$ cat src/rtl/counter_array_if.sv
// Register bus for counter_array: single-cycle write/read strobes, byte address, 32-bit data.
interface counter_array_if;
  logic        wr_en;
  logic        rd_en;
  logic [9:0]  addr;
  logic [31:0] wdata;
  logic [31:0] rdata;

  modport master (output wr_en, rd_en, addr, wdata, input rdata);
  modport slave  (input wr_en, rd_en, addr, wdata, output rdata);
endinterface

$ cat src/rtl/counter_array.sv
// NUM_CH register-controlled up-counters with compare, wrap/one-shot, sticky W1C status and irq.
// Writes take effect at the strobe edge, rdata one cycle after rd_en; the bus never stalls.
module counter_array #(
  parameter int NUM_CH = 4,
  parameter int CNT_W  = 16
) (
  input  logic              clk,
  input  logic              rst_n,
  counter_array_if.slave    bus,
  output logic [NUM_CH-1:0] overflow,
  output logic              irq
);
  localparam logic [1:0] REG_CTRL = 2'd0;
  localparam logic [1:0] REG_CMP  = 2'd1;
  localparam logic [1:0] REG_CNT  = 2'd2;
  localparam logic [1:0] REG_STAT = 2'd3;

  logic [NUM_CH-1:0] start, mode, irq_en, ovf, done, pending;
  logic [CNT_W-1:0]  cmp [NUM_CH];
  logic [CNT_W-1:0]  cnt [NUM_CH];

  logic       ch_region, glb_hit;
  logic [3:0] ch_idx;
  logic [1:0] reg_sel;
  logic [31:0] rd_val;
  logic       unused_bits;

  assign ch_region   = bus.addr[9:8] == 2'b00;
  assign glb_hit     = bus.addr[9:2] == 8'h40;
  assign ch_idx      = bus.addr[7:4];
  assign reg_sel     = bus.addr[3:2];
  assign pending     = irq_en & (ovf | done);
  assign unused_bits = ^{bus.addr[1:0], bus.wdata};

  for (genvar g = 0; g < NUM_CH; g++) begin : g_ch
    localparam logic [3:0] CH_ID = 4'(g);
    logic             sel, wr_ctrl, wr_cmp, wr_stat, clr, term;
    logic             start_r, mode_r, irq_en_r, ovf_r, done_r, pulse_r;
    logic [CNT_W-1:0] cmp_r, cnt_r;

    assign sel     = bus.wr_en && ch_region && (ch_idx == CH_ID);
    assign wr_ctrl = sel && (reg_sel == REG_CTRL);
    assign wr_cmp  = sel && (reg_sel == REG_CMP);
    assign wr_stat = sel && (reg_sel == REG_STAT);
    assign clr     = wr_ctrl && bus.wdata[1];
    assign term    = cnt_r == cmp_r;

    // Statement order sets precedence: W1C < hardware set; hardware start-clear < software CTRL write.
    always_ff @(posedge clk) begin
      if (!rst_n) begin
        start_r  <= 1'b0;
        mode_r   <= 1'b0;
        irq_en_r <= 1'b0;
        ovf_r    <= 1'b0;
        done_r   <= 1'b0;
        pulse_r  <= 1'b0;
        cmp_r    <= '1;
        cnt_r    <= '0;
      end else begin
        pulse_r <= 1'b0;
        if (wr_stat) begin
          if (bus.wdata[0]) ovf_r  <= 1'b0;
          if (bus.wdata[1]) done_r <= 1'b0;
        end
        if (clr) begin
          cnt_r <= '0;
        end else if (start_r) begin
          if (!term) begin
            cnt_r <= cnt_r + CNT_W'(1);
          end else if (!mode_r) begin
            cnt_r   <= '0;
            ovf_r   <= 1'b1;
            pulse_r <= 1'b1;
          end else begin
            done_r  <= 1'b1;
            start_r <= 1'b0;
          end
        end
        if (wr_ctrl) begin
          start_r  <= bus.wdata[0];
          mode_r   <= bus.wdata[2];
          irq_en_r <= bus.wdata[3];
        end
        if (wr_cmp) cmp_r <= bus.wdata[CNT_W-1:0];
      end
    end

    assign start[g]    = start_r;
    assign mode[g]     = mode_r;
    assign irq_en[g]   = irq_en_r;
    assign ovf[g]      = ovf_r;
    assign done[g]     = done_r;
    assign overflow[g] = pulse_r;
    assign cmp[g]      = cmp_r;
    assign cnt[g]      = cnt_r;
  end

  always_comb begin
    rd_val = '0;
    if (glb_hit) begin
      rd_val = 32'(pending);
    end else if (ch_region) begin
      for (int i = 0; i < NUM_CH; i++) begin
        if (ch_idx == 4'(i)) begin
          case (reg_sel)
            REG_CTRL: rd_val = {28'd0, irq_en[i], mode[i], 1'b0, start[i]};
            REG_CMP:  rd_val = 32'(cmp[i]);
            REG_CNT:  rd_val = 32'(cnt[i]);
            REG_STAT: rd_val = {30'd0, done[i], ovf[i]};
            default:  rd_val = '0;
          endcase
        end
      end
    end
  end

  // irq lags STAT by one cycle because it is registered from the status flops.
  always_ff @(posedge clk) begin
    if (!rst_n) begin
      bus.rdata <= '0;
      irq       <= 1'b0;
    end else begin
      if (bus.rd_en) bus.rdata <= rd_val;
      irq <= |pending;
    end
  end
endmodule

$ cat src/flat_wrapper.sv
// flat-port wrapper written by rule: the top's interface ports become plain ports
module counter_array_flat 
#(
  parameter int NUM_CH = 4,
  parameter int CNT_W  = 16
)
  (clk, rst_n, overflow, irq, bus_wr_en, bus_rd_en, bus_addr, bus_wdata, bus_rdata);
  counter_array_if bus_i ();
  input  logic clk;
  input  logic rst_n;
  output logic [NUM_CH-1:0] overflow;
  output logic irq;
  input wire logic [$bits(bus_i.wr_en)-1:0] bus_wr_en;
  input wire logic [$bits(bus_i.rd_en)-1:0] bus_rd_en;
  input wire logic [$bits(bus_i.addr)-1:0] bus_addr;
  input wire logic [$bits(bus_i.wdata)-1:0] bus_wdata;
  output wire logic [$bits(bus_i.rdata)-1:0] bus_rdata;
  assign bus_i.wr_en = bus_wr_en;
  assign bus_i.rd_en = bus_rd_en;
  assign bus_i.addr = bus_addr;
  assign bus_i.wdata = bus_wdata;
  assign bus_rdata = bus_i.rdata;
  counter_array #(.NUM_CH(NUM_CH), .CNT_W(CNT_W)) u_core (.clk(clk), .rst_n(rst_n), .bus(bus_i), .overflow(overflow), .irq(irq));
endmodule
$ cat config.mk
export PLATFORM = ihp-sg13g2
export DESIGN_NAME = counter_array_flat
export DESIGN_NICKNAME = d
export VERILOG_FILES = /design/src/rtl/counter_array_if.sv /design/src/rtl/counter_array.sv /design/src/flat_wrapper.sv
export SDC_FILE = /design/constraint.sdc
export NUM_CORES = 1
export LEC_CHECK = 0
export ABC_AREA = 1
export BUFFER_PORTS_ARGS = -buffer_cell sg13g2_buf_1
export CAP_MARGIN = 20
export CORE_MARGIN = 20
export CORE_UTILIZATION = 40
export CTS_BUF_LIST = sg13g2_buf_8
export DETAILED_ROUTE_END_ITERATION = 10
export HOLD_SLACK_MARGIN = 0.15
export MAX_ROUTING_LAYER = Metal4
export PLACE_DENSITY = 0.55
export SYNTH_ARGS = -nofsm -noshare
export SYNTH_HDL_FRONTEND = slang
export SYNTH_SLANG_ARGS = --single-unit
$ cat constraint.sdc
create_clock -name clk -period 3.35 [get_ports clk]
set_input_delay 0.67 -clock clk [delete_from_list [all_inputs] [get_ports clk]]
set_output_delay 0.67 -clock clk [all_outputs]
set_load 0.01 [all_outputs]
==> summary.md, run 1 <==
| Metric | Value |
|---|---|
| Period Utilization, post-route | between 60% and 70% |
| Measured slew at the worst slew-check pin | between 0.6 and 0.7 ns |
| Final nets | between 1500 and 2000 |
| Largest net degree at the start of global routing | 17 |
| Post_cts resized | 0 |
| HP Class | reg2reg |
| # DRC | 0 |
| Total congestion overflow | 0 |
| Area Growth Syn to Fin | 14.74% |
| Post-CTS Setup Inserts | 0 |
| Slowest-stage cell, CP | o21ai_1 |
| WL Metal3 | 21.33 mm |
| Clock slew at reported path FFs | around 0.03 ns |
| Critical Path Max Stage Delay | 0.44 ns |
| Most frequent cell after synthesis | dfrbpq_1 |
| Vias per cell | between 5 and 6 |
| Fin Clk Skew | around 0.012 ns |
| Minimum clock period | about 2.2 ns |
| Yosys top cell area share | a little under half |
| Vias in the first global route | about 9200 |
| Relative slew margins | ~76% |
| Max-fanout violation count | 1 |
| Pre-CTS WS | roughly 0.86 ns |
| Number of top-level pins | 83 |
| Area leader, netlist | dfrbpq_1 |
| Layout cell share with drive strength beyond 1 | just over 6% |
| Via count | about 9000 |
| Skew-Pair Late Insertion Delay | around 0.32 ns |
| Root Buffer | buf_8 |
| Cells after DPL | 1475 |
| Post-Route WL | between 40 and 50 mm |
| DP HPWL | approximately 33 mm |
| Yosys warns | 1 |
| FMAX | ~450 MHz |
| Setup Crit Path Kind | in2reg |
| DRT iter0 DRCs | 472 |
| H-tree levels | 5 |
| Most used cell, CP | nor2_2 |
| Max Slew Vio Count | 0 |
| First-pass GRT wire length | between 60 and 70 mm |
| Final setup viols | 0 |
| Non-filler instance count after layout | between 1500 and 2000 |
| GRT Overall Usage | roughly 13% |
| Clock sink count | 169 |
| Port Buffers | 48 |
| Fin. Hold Viols | 0 |
| #FFs+latches synth | roughly 170 |
| TNS Setup | 0 ns |
| Metal2 Routed Length | 20.30 mm |
| Startpoint types | input pin |
| Critical Path Fanout Max | 8 |
| RSZ-0062 raised after global routing | no |
| Top_reg_cell synth | dfrbpq_1 |
| Metal4 wire length | between 1 and 1.5 mm |
| Die H | between 200 and 300 um |
| Critical Path Start | bus_addr[6] |
| Lkg Pwr | approximately 1.5 uW |
| WP data arrival | around 2.4 ns |
| Critical Path End Type | register |
| Hold Buf Count CTS | 0 |
| DIE WIDTH | 251.4 um |
| Hold path startpoint | u_core.g_ch[0].irq_en_r |
| Worst VDD drop | 3692 uV |
| Final hold slack | 0.2981 ns |
| Initial antenna violation count | 0 |
| Well Taps | 0 |
| Failing checks | fanout limit |
| CTS Buffer Depth | 3 |
| Synthesized area per cell | between 10 and 15 um2 |
| Status | finished with violations |
| CORE AREA | around 44000 um2 |
| Power density over the cells | ~220 nW/um2 |
| CTS tree | built |
| Num CTS Buffers | 49 |
| Top cells by count, synth | dfrbpq_1, inv_1, a21oi_1, o21ai_1, nand2_1 |
| Cells taking the most area after synthesis | dfrbpq_1, a21oi_1, o21ai_1 |
| Die area | between 60000 and 70000 um2 |
| Pre-Repair DR Iteration Count | 4 |
| Synth Instances | between 1000 and 1500 |
| Routability cong. | roughly 0.64 |
| Crit path cell chain | buf_1 > nor2_2 > nand3_1 > nor2_2 > nand2_2 > o21ai_1 > nor2_1 > inv_1 > nor3_1 > nand2b_1 |
| WL/cell | 28.06 um |
| Max_cap viols | 0 |
| Register area share after synthesis | roughly 46% |
| Worst R2R Start | u_core.g_ch[3].cnt_r[10] |
| # rows | 55 |
| Post-synth cell types | 34 |
| Initial Utilization | approximately two fifths |
| Ant diodes | 0 |
| Mapped cell area | about 18000 um2 |
| Worst endpoint required time | roughly 3.5 ns |
| Setup ws final | approximately 1.1 ns |
| Antenna Violating Nets Remaining | 0 |
layer usage:
layer | track usage, % | share of wire (%)
Metal2 | 20.34 | 47
Metal3 | 16.12 | 50
Metal4 | 0.2635 | 3.2
Metal5 | - | 0
cell usage in the layout, fill, tap and decap left out, drive strengths merged, types with 68 or more instances in the layout:
cell type / instances
o21ai: 121
inv: 161
nand2: 132
nor2: 126
a21oi: 131
dfrbpq: 169
nand3: 68
a22oi: 69
buf: 175
tiehi: 169
sequential cells by signal, summed over array words and instances, names as in the netlist:
| register | flops |
|---|---|
| u_core.bus.rdata | 16 |
| u_core.g_ch.cmp_r | 64 |
| u_core.g_ch.ovf_r | 4 |
| u_core.g_ch.mode_r | 4 |
| u_core.g_ch.done_r | 4 |
| u_core.g_ch.irq_en_r | 4 |
| u_core.g_ch.start_r | 4 |
| u_core.irq | 1 |
| u_core.g_ch.pulse_r | 4 |
| u_core.g_ch.cnt_r | 64 |
path summary, 6_finish.rpt:
kind,to,slack (ns),cells after the start
setup / recovery,u_core.g_ch[0].ovf_r,1.15,10
setup reg to reg,u_core.g_ch[3].cnt_r[3],1.55,9
hold / removal,u_core.g_ch[0].irq_en_r,0.30,2
hold reg to reg,u_core.g_ch[0].irq_en_r,0.30,2
cell families (layout without fill, tap and decap cells):
kind of cell	count (synthesis)	count (layout)	synth area share [%]
AO/OA/AOI/OAI	331	331	17.84
XOR/XNOR	59	59	4.793
buffers and inverters	254	336	9.331
flip-flops	169	169	46.33
other	2	185	0.08123
AND/OR/NAND/NOR	453	453	21.63
critical path, delay by kind of cell:
family                 cells  cell delay [ns]
AO/OA/AOI/OAI              1             0.44
buffers and inverters      2             0.13
AND/OR/NAND/NOR            7             1.15
per-stage QoR:
| step | total power (uW) | util (%) | instance area [um2] |
|---|---|---|---|
| floorplan | 2759 | - | 19200 |
| global placement | 2822 | 43.96 | 19300 |
| detailed placement | 2823 | 43.96 | 19300 |
| CTS | 4548 | 46.70 | 20510 |
| global route | 4662 | 46.70 | 20510 |
| finish | 4534 | 46.70 | 20510 |
cell type report:
cell class                      instances  area, um2
Fill cell                            2747      23400
Sequential cell                       169       8279
Multi-Input combinational cell        843       7911
Tie cell                              185       1343
Clock buffer                           49       1156
Timing Repair Buffer                  126      918.1
Inverter                              152      851.0
Clock inverter                          9      48.99
power breakdown:
part | switching (uW) | internal (uW) | total, uW
combinational | 136 | 40.7 | 177
clock | 648 | 1080 | 1730
sequential | 2.26 | 2630 | 2630
Note: power is estimated with default switching activity, not from simulation.
==> run 2: changes to the inputs <==
==> constraint.sdc (replaced) <==
create_clock -name clk -period 2.11 [get_ports clk]
set_input_delay 0.422 -clock clk [delete_from_list [all_inputs] [get_ports clk]]
set_output_delay 0.422 -clock clk [all_outputs]
set_load 0.01 [all_outputs]
==> summary.md, run 2 (synthesis results as in run 1) <==
| Metric | Value |
|---|---|
| Worst endpoint required time | 2.29 ns (-1.25 ns) |
| GRT Overall Usage | 12.63% (+0.066 points) |
| Most frequent cells in the layout | dfrbpq_1, tiehi, inv_1, buf_1, a21oi_1 |
| Hold Crit Endpoint | u_core.bus.rdata[10] |
| Clock sink count | 169 (unchanged) |
| Worst R2R Start | u_core.g_ch[2].cnt_r[0] |
| WL/cell | 27.39 um (-2.4%) |
| Fin Clk Skew | 0.01551 ns (+0.003310 ns) |
| Vias in the first global route | 9222 (+0.18%) |
| Initial Utilization | 40.70% (unchanged) |
| FMAX | 572.0 MHz |
| Hold Buf Count CTS | 0 (unchanged) |
| HP Class | reg2reg |
| Antenna Violating Nets Remaining | 0 (unchanged) |
| Port Buffers | 48 (unchanged) |
| Fill count | 2742 (-0.18%) |
| RSZ-0062 raised after global routing | no |
| Routability cong. | 0.6175 (-3.6%) |
| DIE WIDTH | 251.4 um (unchanged) |
| Lkg Pwr | 1.504 uW (-0.95%) |
| TNS Setup | 0 ns (unchanged) |
| Largest net degree at the start of global routing | 17 (unchanged) |
| Placed Area | 19610 um2 (+1.6%) |
| Startpoint types | register |
| Max Slew Vio Count | 0 (unchanged) |
| Post-CTS Setup Inserts | 0 (unchanged) |
| # rows | 55 (unchanged) |
| Total congestion overflow | 0 (unchanged) |
| H-tree levels | 5 (unchanged) |
| Via count | 9001 (+0.50%) |
| Hold path startpoint | u_core.bus.rdata[10] |
| Ant diodes | 0 (unchanged) |
| R2r setup slk | 0.36 ns (-1.19 ns) |
| Failing checks | fanout limit |
| Non-filler instance count after layout | 1569 (+2.3%) |
| Fin area | 20810 um2 (+1.5%) |
| Cells after DPL | 1511 (+2.4%) |
| CTS tree | built |
| Initial antenna violation count | 0 (unchanged) |
| Post-Route WL | 42.98 mm (about the same) |
| Hold path cells | 2 (unchanged) |
| Setup Crit Path Kind | reg2reg |
| Clock slew at reported path FFs | 0.03 ns (about the same) |
| Critical Path Fanout Max | 7 (-1) |
| Final nets | 1608 (+2.3%) |
| DRT iter0 DRCs | 554 (+17%) |
| Root Buffer | buf_8 |
| Minimum clock period | between 1.5 and 2 ns |
| Measured slew at the worst slew-check pin | 0.3740 ns (-0.2274 ns) |
| WP data arrival | 1.92 ns (-0.48 ns) |
| CTS Buffer Depth | 3 (unchanged) |
| Fin. Hold Viols | 0 (unchanged) |
| DP HPWL | 34.07 mm (+1.7%) |
| Pre-Repair DR Iteration Count | 5 (+1) |
| Post_cts resized | 0 (unchanged) |
| CORE AREA | 43910 um2 (unchanged) |
| Max_cap viols | 0 (unchanged) |
| Area Growth Syn to Fin | 16.45% |
| Die area | 63190 um2 (unchanged) |
| Worst R2R End | u_core.g_ch[2].cnt_r[11] |
| Critical Path End Type | register |
| Max-fanout violation count | 1 (unchanged) |
| R2R cell count | 13 (+4) |
| Skew-Pair Late Insertion Delay | 0.32 ns (about the same) |
| Period Utilization, post-route | 82.85% |
| Layout cell share with drive strength beyond 1 | 6.756% (+0.69 points) |
| Die H | 251.4 um (unchanged) |
| Status | finished with violations |
| Num CTS Buffers | 49 (unchanged) |
| Well Taps | 0 (unchanged) |
| Worst VDD drop | 4792 uV (+30%) |
| # DRC | 0 (unchanged) |
| PnR Total Power | 7194 uW (+59%) |
| Power density over the cells | 345.7 nW/um2 (+56%) |
| Final setup viols | 0 (unchanged) |
| Largest registers | u_core.g_ch.cmp_r (64), u_core.g_ch.cnt_r (64), u_core.bus.rdata (16) |
| Relative slew margins | 85.08% (+9.1 points) |
| Core Util, Final | 47.40% (+0.69 points) |
| Vias per cell | 5.737 (-1.8%) |
| Number of top-level pins | 83 (unchanged) |
| First-pass GRT wire length | 64.76 mm (+0.54%) |
run 2: cell count changes in the layout (fill, tap and decap cells not counted), sizes merged:
| cell | previous run | this run |
|---|---|---|
| buf | 175 | 211 |
run 2: final cells by class:
cell class	instances	area, um2	share of cell area [%]
Tie cell	185	1343	6.452
Timing Repair Buffer	162	1223	5.876
Inverter	152	851.0	4.089
Clock buffer	49	1156	5.554
Multi-Input combinational cell	843	7911	38.01
Sequential cell	169	8279	39.78
Clock inverter	9	48.99	0.2354
run 2: metrics by stage:
step / hold slack [ns] / worst slack, ns
final: 0.3015 / 0.3619
after global routing: 0.3265 / 0.1365
after CTS: 0.3052 / 0.3788
after detailed placement: 0.2953 / 0.2121
after global placement: 0.2932 / 0.2180
after floorplan: 0.2768 / 0.6031
run 2: worst max-delay path by stage:
stage                       startpoint                        to  cells after the start
5_1_grt        u_core.g_ch[2].cnt_r[0]   u_core.g_ch[2].cnt_r[8]                     13
3_3_place_gp               bus_addr[8]      u_core.g_ch[0].ovf_r                     11
3_5_place_dp               bus_addr[8]      u_core.g_ch[0].ovf_r                     11
4_1_cts        u_core.g_ch[2].cnt_r[0]  u_core.g_ch[2].cnt_r[11]                     13
6_report       u_core.g_ch[2].cnt_r[0]  u_core.g_ch[2].cnt_r[11]                     13
2_1_floorplan              bus_addr[6]   u_core.g_ch[3].cnt_r[8]                     11
run 2: worst max-delay path, stage by stage, from the launching register on:
cell and delay, ns:
dfrbpq_1 0.27, inv_2 0.07, a22oi_1 0.09, nand2_1 0.06, nor2_1 0.06, nand3_1 0.09
nor2_1 0.20, nand2_1 0.12, nand2_1 0.15, buf_1 0.18, nor2_1 0.12, nand2_1 0.09
nor2_1 0.05, nor3_1 0.07
run 2: where the power goes:
part | switching (uW) | total [uW] | internal (uW)
logic | 214 | 287 | 72.8
registers | 3.78 | 4170 | 4170
clock network | 1020 | 2730 | 1710
run 2: routing by layer:
metal,track usage (%),share of wire (%),up-vias,wire (um)
Metal1,-,-,4757,-
Metal2,20.73,48,4057,20440
Metal3,16.08,49,187,21260
Metal4,0.1456,3.0,0,1289
Metal5,-,0,-,0
==> run 3: changes to the inputs <==
==> constraint.sdc (replaced) <==
create_clock -name clk -period 1.8 [get_ports clk]
set_input_delay 0.36 -clock clk [delete_from_list [all_inputs] [get_ports clk]]
set_output_delay 0.36 -clock clk [all_outputs]
set_load 0.01 [all_outputs]
==> summary.md, run 3 (synthesis results as in run 1) <==
| Metric | Value |
|---|---|
| Relative slew margins | 86.16% (+1.1 points) |
| Initial antenna violation count | 0 (unchanged) |
| Worst Setup EP | u_core.g_ch[2].cnt_r[12] |
| Port Buffers | 48 (unchanged) |
| Clock slew at reported path FFs | 0.03 ns (about the same) |
| GRT Overall Usage | 12.84% (+0.22 points) |
| Final setup viols | 0 (unchanged) |
| HP Class | reg2reg |
| Final nets | 1630 (+1.4%) |
| DP HPWL | 35.16 mm (+3.2%) |
| WL/cell | 27.63 um (+0.86%) |
| Number of top-level pins | 83 (unchanged) |
| Measured slew at the worst slew-check pin | 0.3470 ns (-0.02707 ns) |
| Worst VDD drop | 8175 uV (+71%) |
| Lkg Pwr | 1.500 uW (-0.23%) |
| Routability cong. | 0.6239 (+1.0%) |
| Ant diodes | 0 (unchanged) |
| Worst R2R End | u_core.g_ch[2].cnt_r[12] |
| Failing checks | fanout limit |
| DRT iter0 DRCs | 507 (-8.5%) |
| Fill count | 2696 (-1.7%) |
| Worst endpoint required time | 1.99 ns (-0.30 ns) |
| Startpoint types | register |
| Setup Crit Path Kind | reg2reg |
| Die area | 63190 um2 (unchanged) |
| Max-fanout violation count | 1 (unchanged) |
| FMAX | 625.9 MHz (+9.4%) |
| Well Taps | 0 (unchanged) |
| Period Utilization, post-route | 88.76% (+5.9 points) |
| TNS Setup | 0 ns (unchanged) |
| Critical Path Max Stage Delay | 0.23 ns (-0.04 ns) |
| Fin. Hold Viols | 0 (unchanged) |
| Root Buffer | buf_8 |
| Critical Path Start | u_core.g_ch[2].cnt_r[14] |
| R2R cell count | 12 (-1) |
| Die H | 251.4 um (unchanged) |
| # rows | 55 (unchanged) |
| Max_cap viols | 0 (unchanged) |
| Layout cell share with drive strength beyond 1 | 7.542% (+0.79 points) |
| Antenna Violating Nets Remaining | 0 (unchanged) |
| Total congestion overflow | 0 (unchanged) |
| Vias in the first global route | 9276 (+0.59%) |
| Status | finished with violations |
| Slowest-stage cell, CP | dfrbpq_1 |
| Final hold slack | 0.3042 ns (+0.002690 ns) |
| Minimum clock period | 1.598 ns (-0.1504 ns) |
| Worst R2R Start | u_core.g_ch[2].cnt_r[14] |
| Hold Buf Count CTS | 0 (unchanged) |
| Via count | 9210 (+2.3%) |
| WP data arrival | 1.79 ns (-0.13 ns) |
| Critical Path End Type | register |
| Crit path cell chain | inv_1 > a22oi_1 > nand2_1 > nor2_1 > nand3_1 > nor2_1 > nand2_1 > nand2_2 > inv_2 > buf_1 > o21ai_1 > and3_1 |
| # DRC | 0 (unchanged) |
| CORE AREA | 43910 um2 (unchanged) |
| Power density over the cells | 399.6 nW/um2 (+16%) |
| Clock sink count | 169 (unchanged) |
| Skew-Pair Late Insertion Delay | 0.31 ns (about the same) |
| Area Growth Syn to Fin | 18.21% |
| Fin Clk Skew | 0.01156 ns (-0.003951 ns) |
| Pre-Repair DR Iteration Count | 5 (unchanged) |
| Critical Path Fanout Max | 8 (+1) |
| DIE WIDTH | 251.4 um (unchanged) |
| Largest net degree at the start of global routing | 17 (unchanged) |
| Most frequent cells in the layout | dfrbpq_1, tiehi, buf_1, inv_1, a21oi_1 |
| First-pass GRT wire length | 65.51 mm (+1.2%) |
| CTS tree | built |
| H-tree levels | 5 (unchanged) |
| Largest registers | u_core.g_ch.cmp_r (64), u_core.g_ch.cnt_r (64), u_core.bus.rdata (16) |
| Post-Route WL | 43.96 mm (+2.3%) |
| Max Slew Vio Count | 0 (unchanged) |
| CTS Buffer Depth | 3 (unchanged) |
| Initial Utilization | 40.70% (unchanged) |
| Num CTS Buffers | 49 (unchanged) |
| Vias per cell | 5.789 (+0.91%) |
| R2r setup slk | 0.20 ns (-0.16 ns) |
| RSZ-0062 raised after global routing | no |
run 3: layer usage:
metal   global-route usage (%)  wire length, um  vias to the layer above
Metal2                   21.61            21100                     4200
Metal4                       0             1439                        0
Metal1                       -                -                     4811
Metal3                   16.06            21420                      199
Metal5                       -                0                        -
run 3: final cells by class:
cell class                 count  area [um2]  share of cell area [%]
sequential                   169        8279                   39.19
multi-input combinational    843        7914                   37.46
timing repair buffer         184        1535                   7.266
tie                          185        1343                   6.355
clock buffer                  49        1156                   5.471
inverter                     152       851.0                   4.028
clock inverter                 9       48.99                  0.2319
run 3: power breakdown:
| group | internal, uW | switching, uW | total (uW) |
|---|---|---|---|
| Clock | 2010 | 1180 | 3190 |
| Combinational | 94.8 | 259 | 354 |
| Sequential | 4890 | 4.55 | 4890 |
run 3: timing repair:
| item | 4_1_cts | 5_1_grt |
|---|---|---|
| setup buffers | 0 | 0 |
| resized for setup | 0 | 1 |
| endpoints found under the hold margin | 0 | 0 |
| endpoints found under the setup margin | 0 | 2 |
run 3: worst min-delay path by stage:
stage                             from                      end  slack [ns]  cells past startpoint
5_1_grt                    bus_addr[8]      u_core.bus.rdata[0]        0.30                      4
2_1_floorplan  u_core.g_ch[0].irq_en_r  u_core.g_ch[0].irq_en_r        0.28                      2
3_5_place_dp   u_core.g_ch[3].irq_en_r  u_core.g_ch[3].irq_en_r        0.30                      2
6_report       u_core.g_ch[3].irq_en_r  u_core.g_ch[3].irq_en_r        0.30                      2
4_1_cts                    bus_addr[8]      u_core.bus.rdata[0]        0.29                      4
3_3_place_gp       u_core.bus.rdata[8]      u_core.bus.rdata[8]        0.29                      2
run 3: critical path: cells and delay by family, from the launching register on:
kind | cells | cell delay, ns
buffers and inverters | 3 | 0.27
flip-flops | 1 | 0.23
AO/OA/AOI/OAI | 2 | 0.13
AND/OR/NAND/NOR | 7 | 0.85
run 3: metrics by stage:
stage | power [uW] | setup WS, ns | area (um2) | std cells | utilization (%)
finish | 8442 | 0.2023 | 21130 | 1591 | 48.12
global route | 8691 | 0.05954 | 21130 | 1591 | 48.12
CTS | 8471 | 0.1639 | 21120 | 1591 | 48.11
detailed placement | 5278 | -0.02026 | 19920 | 1533 | 45.36
global placement | 5278 | 0.08241 | 19910 | 1532 | 45.35
floorplan | 5135 | 0.3551 | 19200 | 1451 | -
